==> src/rtl/v_calc_in.sv <==
// v_calc_in: calculator input front-end (sync, debounce, operand/op regs).
// Optional debounce counters: define V_CALC_IN_DEBOUNCE_EN.
module v_calc_in #(
  parameter int               CNT_W      = 20,
  parameter logic [CNT_W-1:0] DEB_CYCLES = 20'd1_000_000
) (
  input  logic       clk,
  input  logic       rst_n,
  input  logic [7:0] sw,
  input  logic [4:0] btn,
  output logic [6:0] a_o,
  output logic [6:0] b_o,
  output logic [2:0] op_o,
  output logic       ready_o,
  output logic       go_o,
  output logic       err_o
);

  typedef enum logic [1:0] {
    EMPTY   = 2'd0,
    PARTIAL = 2'd1,
    READY   = 2'd2
  } st_t;

  logic [7:0] sw_s1, sw_s2;
  logic [4:0] btn_s1, btn_s2;
  logic [4:0] deb, deb_q, rise, ev;
  st_t        st_q, st_n;
  logic       av_q, bv_q, av_n, bv_n;
  logic [6:0] a_n, b_n;
  logic [2:0] op_n;
  logic       go_n, clr, all_v;

  // two-flop synchronisers for switches and buttons
  always_ff @(posedge clk or negedge rst_n) begin
    if (!rst_n) begin
      sw_s1  <= '0;
      sw_s2  <= '0;
      btn_s1 <= '0;
      btn_s2 <= '0;
    end else begin
      sw_s1  <= sw;
      sw_s2  <= sw_s1;
      btn_s1 <= btn;
      btn_s2 <= btn_s1;
    end
  end

`ifdef V_CALC_IN_DEBOUNCE_EN
  localparam logic [CNT_W-1:0] DEB_MAX = DEB_CYCLES - 1'b1;

  logic [CNT_W-1:0] cnt [5];

  // per-button counter; level follows sync only after a stable run
  always_ff @(posedge clk or negedge rst_n) begin
    if (!rst_n) begin
      deb <= '0;
      for (int i = 0; i < 5; i++) cnt[i] <= '0;
    end else begin
      for (int i = 0; i < 5; i++) begin
        if (btn_s2[i] == deb[i]) begin
          cnt[i] <= '0;
        end else if (cnt[i] == DEB_MAX) begin
          deb[i] <= btn_s2[i];
          cnt[i] <= '0;
        end else begin
          cnt[i] <= cnt[i] + 1'b1;
        end
      end
    end
  end
`else
  logic unused_deb;
  assign unused_deb = ^DEB_CYCLES;
  assign deb = btn_s2;
`endif

  // lowest-index rising edge wins, the rest are dropped
  assign rise = deb & ~deb_q;

  // press detection and single-event register
  always_ff @(posedge clk or negedge rst_n) begin
    if (!rst_n) begin
      deb_q <= '0;
      ev    <= '0;
    end else begin
      deb_q <= deb;
      ev    <= rise & (~rise + 5'd1);
    end
  end

  assign clr = ev[0] && (sw_s2 == 8'hFF);

  // next operands, op, state and go for the current event
  always_comb begin
    a_n   = a_o;
    b_n   = b_o;
    op_n  = op_o;
    av_n  = av_q;
    bv_n  = bv_q;
    st_n  = st_q;
    go_n  = 1'b0;
    all_v = 1'b0;
    if (clr) begin
      a_n  = '0;
      b_n  = '0;
      op_n = '0;
      av_n = 1'b0;
      bv_n = 1'b0;
      st_n = EMPTY;
    end else begin
      unique case (1'b1)
        ev[0]: begin
          if (sw_s2[7]) begin
            b_n  = sw_s2[6:0];
            bv_n = 1'b1;
          end else begin
            a_n  = sw_s2[6:0];
            av_n = 1'b1;
          end
        end
        ev[1]: op_n = 3'd1;
        ev[2]: op_n = 3'd2;
        ev[3]: op_n = 3'd3;
        ev[4]: op_n = (op_o == 3'd4) ? 3'd5 : 3'd4;
        default: ;
      endcase
      all_v = av_n && bv_n && (op_n != 3'd0);
      unique case (st_q)
        EMPTY:   if (|ev) st_n = all_v ? READY : PARTIAL;
        PARTIAL: if (all_v) st_n = READY;
        READY:   st_n = READY;
        default: st_n = EMPTY;
      endcase
      go_n = (|ev) && (st_n == READY);
    end
  end

  // state, operand registers and registered status outputs
  always_ff @(posedge clk or negedge rst_n) begin
    if (!rst_n) begin
      st_q    <= EMPTY;
      a_o     <= '0;
      b_o     <= '0;
      op_o    <= '0;
      av_q    <= 1'b0;
      bv_q    <= 1'b0;
      ready_o <= 1'b0;
      go_o    <= 1'b0;
      err_o   <= 1'b0;
    end else begin
      st_q    <= st_n;
      a_o     <= a_n;
      b_o     <= b_n;
      op_o    <= op_n;
      av_q    <= av_n;
      bv_q    <= bv_n;
      ready_o <= (st_n == READY);
      go_o    <= go_n;
      err_o   <= ((op_n == 3'd4) || (op_n == 3'd5)) && (b_n == 7'd0);
    end
  end

endmodule
==> config.mk <==
export PLATFORM = ihp-sg13g2
export DESIGN_NAME = v_calc_in
export DESIGN_NICKNAME = d
export VERILOG_FILES = /design/src/rtl/v_calc_in.sv
export SDC_FILE = /design/constraint.sdc
export NUM_CORES = 1
export LEC_CHECK = 0
export BUFFER_PORTS_ARGS = -buffer_cell sg13g2_buf_2
export CORE_UTILIZATION = 45
export DETAILED_ROUTE_END_ITERATION = 6
export PLACE_DENSITY = 0.69
export SYNTH_ARGS = -nofsm -noshare
export SYNTH_HDL_FRONTEND = slang
export SYNTH_SLANG_ARGS = --single-unit
export TNS_END_PERCENT = 5
==> constraint.sdc <==
create_clock -name clk -period 1.15 [get_ports clk]
set_input_delay 0.23 -clock clk [delete_from_list [all_inputs] [get_ports clk]]
set_output_delay 0.23 -clock clk [all_outputs]
set_load 0.02 [all_outputs]
==> summary.md <==
| Metric | Value |
|---|---|
| Status | finished with violations |
| Violated checks | fanout limit |
| Post-synth top flop | dfrbpq_1 |
| Setup Skew | 0.003279 ns |
| Yosys top cell area share | 74.93% |
| Global Route Usage Sum | 5.427% |
| Clock Path Buffers | 2 |
| Max-fanout violation count | 1 |
| CTS Buf Count | 17 |
| Die width | 127.6 um |
| CP Launch Type | flop |
| DRC violations left | 0 |
| Worst VDD drop | 11.63 mV |
| Port bufs | 34 |
| Post-synth top cells | dfrbpq_1, nand2_1, a21oi_1 |
| Router iterations before antenna repair | 4 |
| Die area | 16280 um2 |
| Ys Warns | 1 |
| Crit path DAT | 1.25 ns |
| Seq/Total Area, Yosys | 74.93% |
| Post-detail-place hpwl | 3.952 mm |
| Reg area | 2890 um2 |
| Yosys cell types | 20 |
| Number of cell rows | 24 |
| Slew headroom | 90.04% |
| Leakage power | 255.0 nW |
| Syn_area_per_cell | 23.38 um2 |
| Flop pwr share | 60.0% |
| Multi-input gate area | 878.2 um2 |
| Final Wtd Congestion | 0.4858 |
| Antenna-violating nets left | 0 |
| Well-Tap Cells | 0 |
| P per Cell Area | 1031 nW/um2 |
| Area post-placement | 4222 um2 |
| Switching power | 835.3 uW |
| CP startpoint | sw_s2[4]$_DFF_PN0_ |
| Final setup vio count | 0 |
| Most frequent cell after synthesis | dfrbpq_1 |
| Slew Viols, Final | 0 |
| WP data required | 1.35 ns |
| Via-to-Cell Ratio | 5.812 |
| Fin. Hold Viols | 0 |
| CP max FO | 8 |
| Post-route cell area | 4863 um2 |
| Flop2flop setup slack | 0.11 ns |
| Root Driver | buf_4 |
| Clock transition at path regs | 0.03 ns |
| Clock Power Share | 32.4% |
| Iter 0 DRT Violations | 89 |
| Yosys top cell by area | dfrbpq_1 |
| Final sum of negative setup slack | 0 ns |
| Layout cell share with drive strength beyond 1 | 25.31% |
| Reg-to-reg startpoint | sw_s2[4]$_DFF_PN0_ |
| Initial Utilization | 46.14% |
| Max-Cap Viols | 0 |
| Period utilisation layout | 90.77% |
| Min Hold Slack | 0.09052 ns |
| Gate Count Post-Synth | 165 |
| Die H | 127.6 um |
| Minimum clock period | 1.044 ns |
| Unrepaired setup endpoints after global routing | no |
| HP Class | input pin to asynchronous set/reset pin |
| Worst Tran Pin Value | 0.2498 ns |
| Num Clock Sinks | 59 |
| Fmax achieved | 0.9580 GHz |
| Final WL | 5.592 mm |
| Seq cells post-synth | 59 |
| Top cells by area, synth | dfrbpq_1, nand2_1, a21oi_1, nor2b_1, nor2_1 |
| GRT overflow | 0 |
| Io pins | 35 |
| First-pass GRT wire length | 9.259 mm |
| CTS tree | done |
| Antenna violations before repair | 0 |
| Filler cells | 427 |
| Syn_nets | 180 |
| ANT cells | 0 |
| Worst-Skew Late Latency | 0.32 ns |
| Layout Nets | 257 |
| Average wire per standard cell | 22.82 um |
| Largest net degree at the start of global routing | 17 |
| CORE AREA | 8361 um2 |
| Syn Std Cell Area | 3857 um2 |
| Area delta synth->final | 26.06% |
| Via Count | 1424 |
| Combinational power share | 7.7% |
| Internal power | 4.176 mW |
| Crit Path Class | flop to flop |
| Vias in the first global route | 1512 |
| Switching share of power | 16.67% |
| CTS H-tree lvls | 4 |
| Crit path capture type | flop |
## state kept, by name, indices dropped and copies added, names as in the netlist, 3 cells and up
signal,count
a_o,7
deb_q,5
ev,5
sw_s1,8
btn_s2,5
b_o,7
op_o,3
sw_s2,8
btn_s1,5
## per-stage QoR
stage	instances	setup WS (ns)	power, mW	utilization, %
final	245	0.1062	5.012	58.16
after global routing	245	0.04117	5.222	58.16
after CTS	244	0.06057	5.067	58.05
after detailed placement	209	0.07211	3.390	50.50
after global placement	209	0.1070	3.382	50.50
after floorplan	165	0.2386	3.211	-
## repair_timing
action,CTS,global route
setup buffers,0,1
hold endpoints to repair,13,0
gates resized for setup,0,1
hold buffers,13,0
endpoints found under the setup margin,0,9
## worst max-delay path: stages (launching register included)
cell	delay, ns
dfrbpq_1	0.21
nand4_1	0.18
nor4_2	0.19
buf_2	0.17
buf_2	0.14
a21oi_1	0.05
## logic make-up after synthesis
kind of cell,Yosys count,share of synthesized area (%)
simple gates,75,17.07
flops,59,74.93
compound gates,23,5.691
buf+inv,8,2.305
## area by class of cell
class,count,share of cell area [%]
flip-flops and latches,59,59.44
clock buffers,17,8.060
multi-input cells,98,18.06
clock inverters,5,0.5597
inverters,3,0.3358
repair buffers,63,13.54
## routing by layer
metal   global-route usage, %  wire, um
Metal4                 0.1767       165
Metal5                      0         0
Metal2                  13.49      3014
Metal3                  8.631      2413
## cell usage in the layout (no fill, tap or decap)
cell type       n
nand2b_1        8
nor2_1         11
buf_4           2
nand3b_1        3
buf_2          42
nand4_1         1
dlygate4sd3_1  13
buf_1           7
nor4_2          2
and2_1          2
o21ai_1         5
a22oi_1         1
dfrbpq_1       59
or2_1           2
a221oi_1        1
a21o_1          1
buf_8          16
nand2_1        29
nor4_1          7
nor2b_1        10
a21oi_1        15
inv_1           8
## power groups by stage
stage	clock, mW	sequential, mW	combinational, mW
after floorplan	0	3.08	0.127
after global placement	0	3.02	0.358
after detailed placement	0	3.03	0.362
after CTS	1.67	3.01	0.392
after global routing	1.78	3.02	0.424
final	1.62	3.00	0.385
## final timing paths
check,to,cells after the start
max in group asynchronous,btn_s2[2]$_DFF_PN0_,3
worst max-delay path,b_o[4]$_DFF_PN0_,5
min in group clk,sw_s2[3]$_DFF_PN0_,0
worst min-delay path,a_o[4]$_DFFE_PN0P_,1
worst max register to register,b_o[4]$_DFF_PN0_,5
worst min register to register,sw_s2[3]$_DFF_PN0_,0
(Power assumes the default switching activity.)
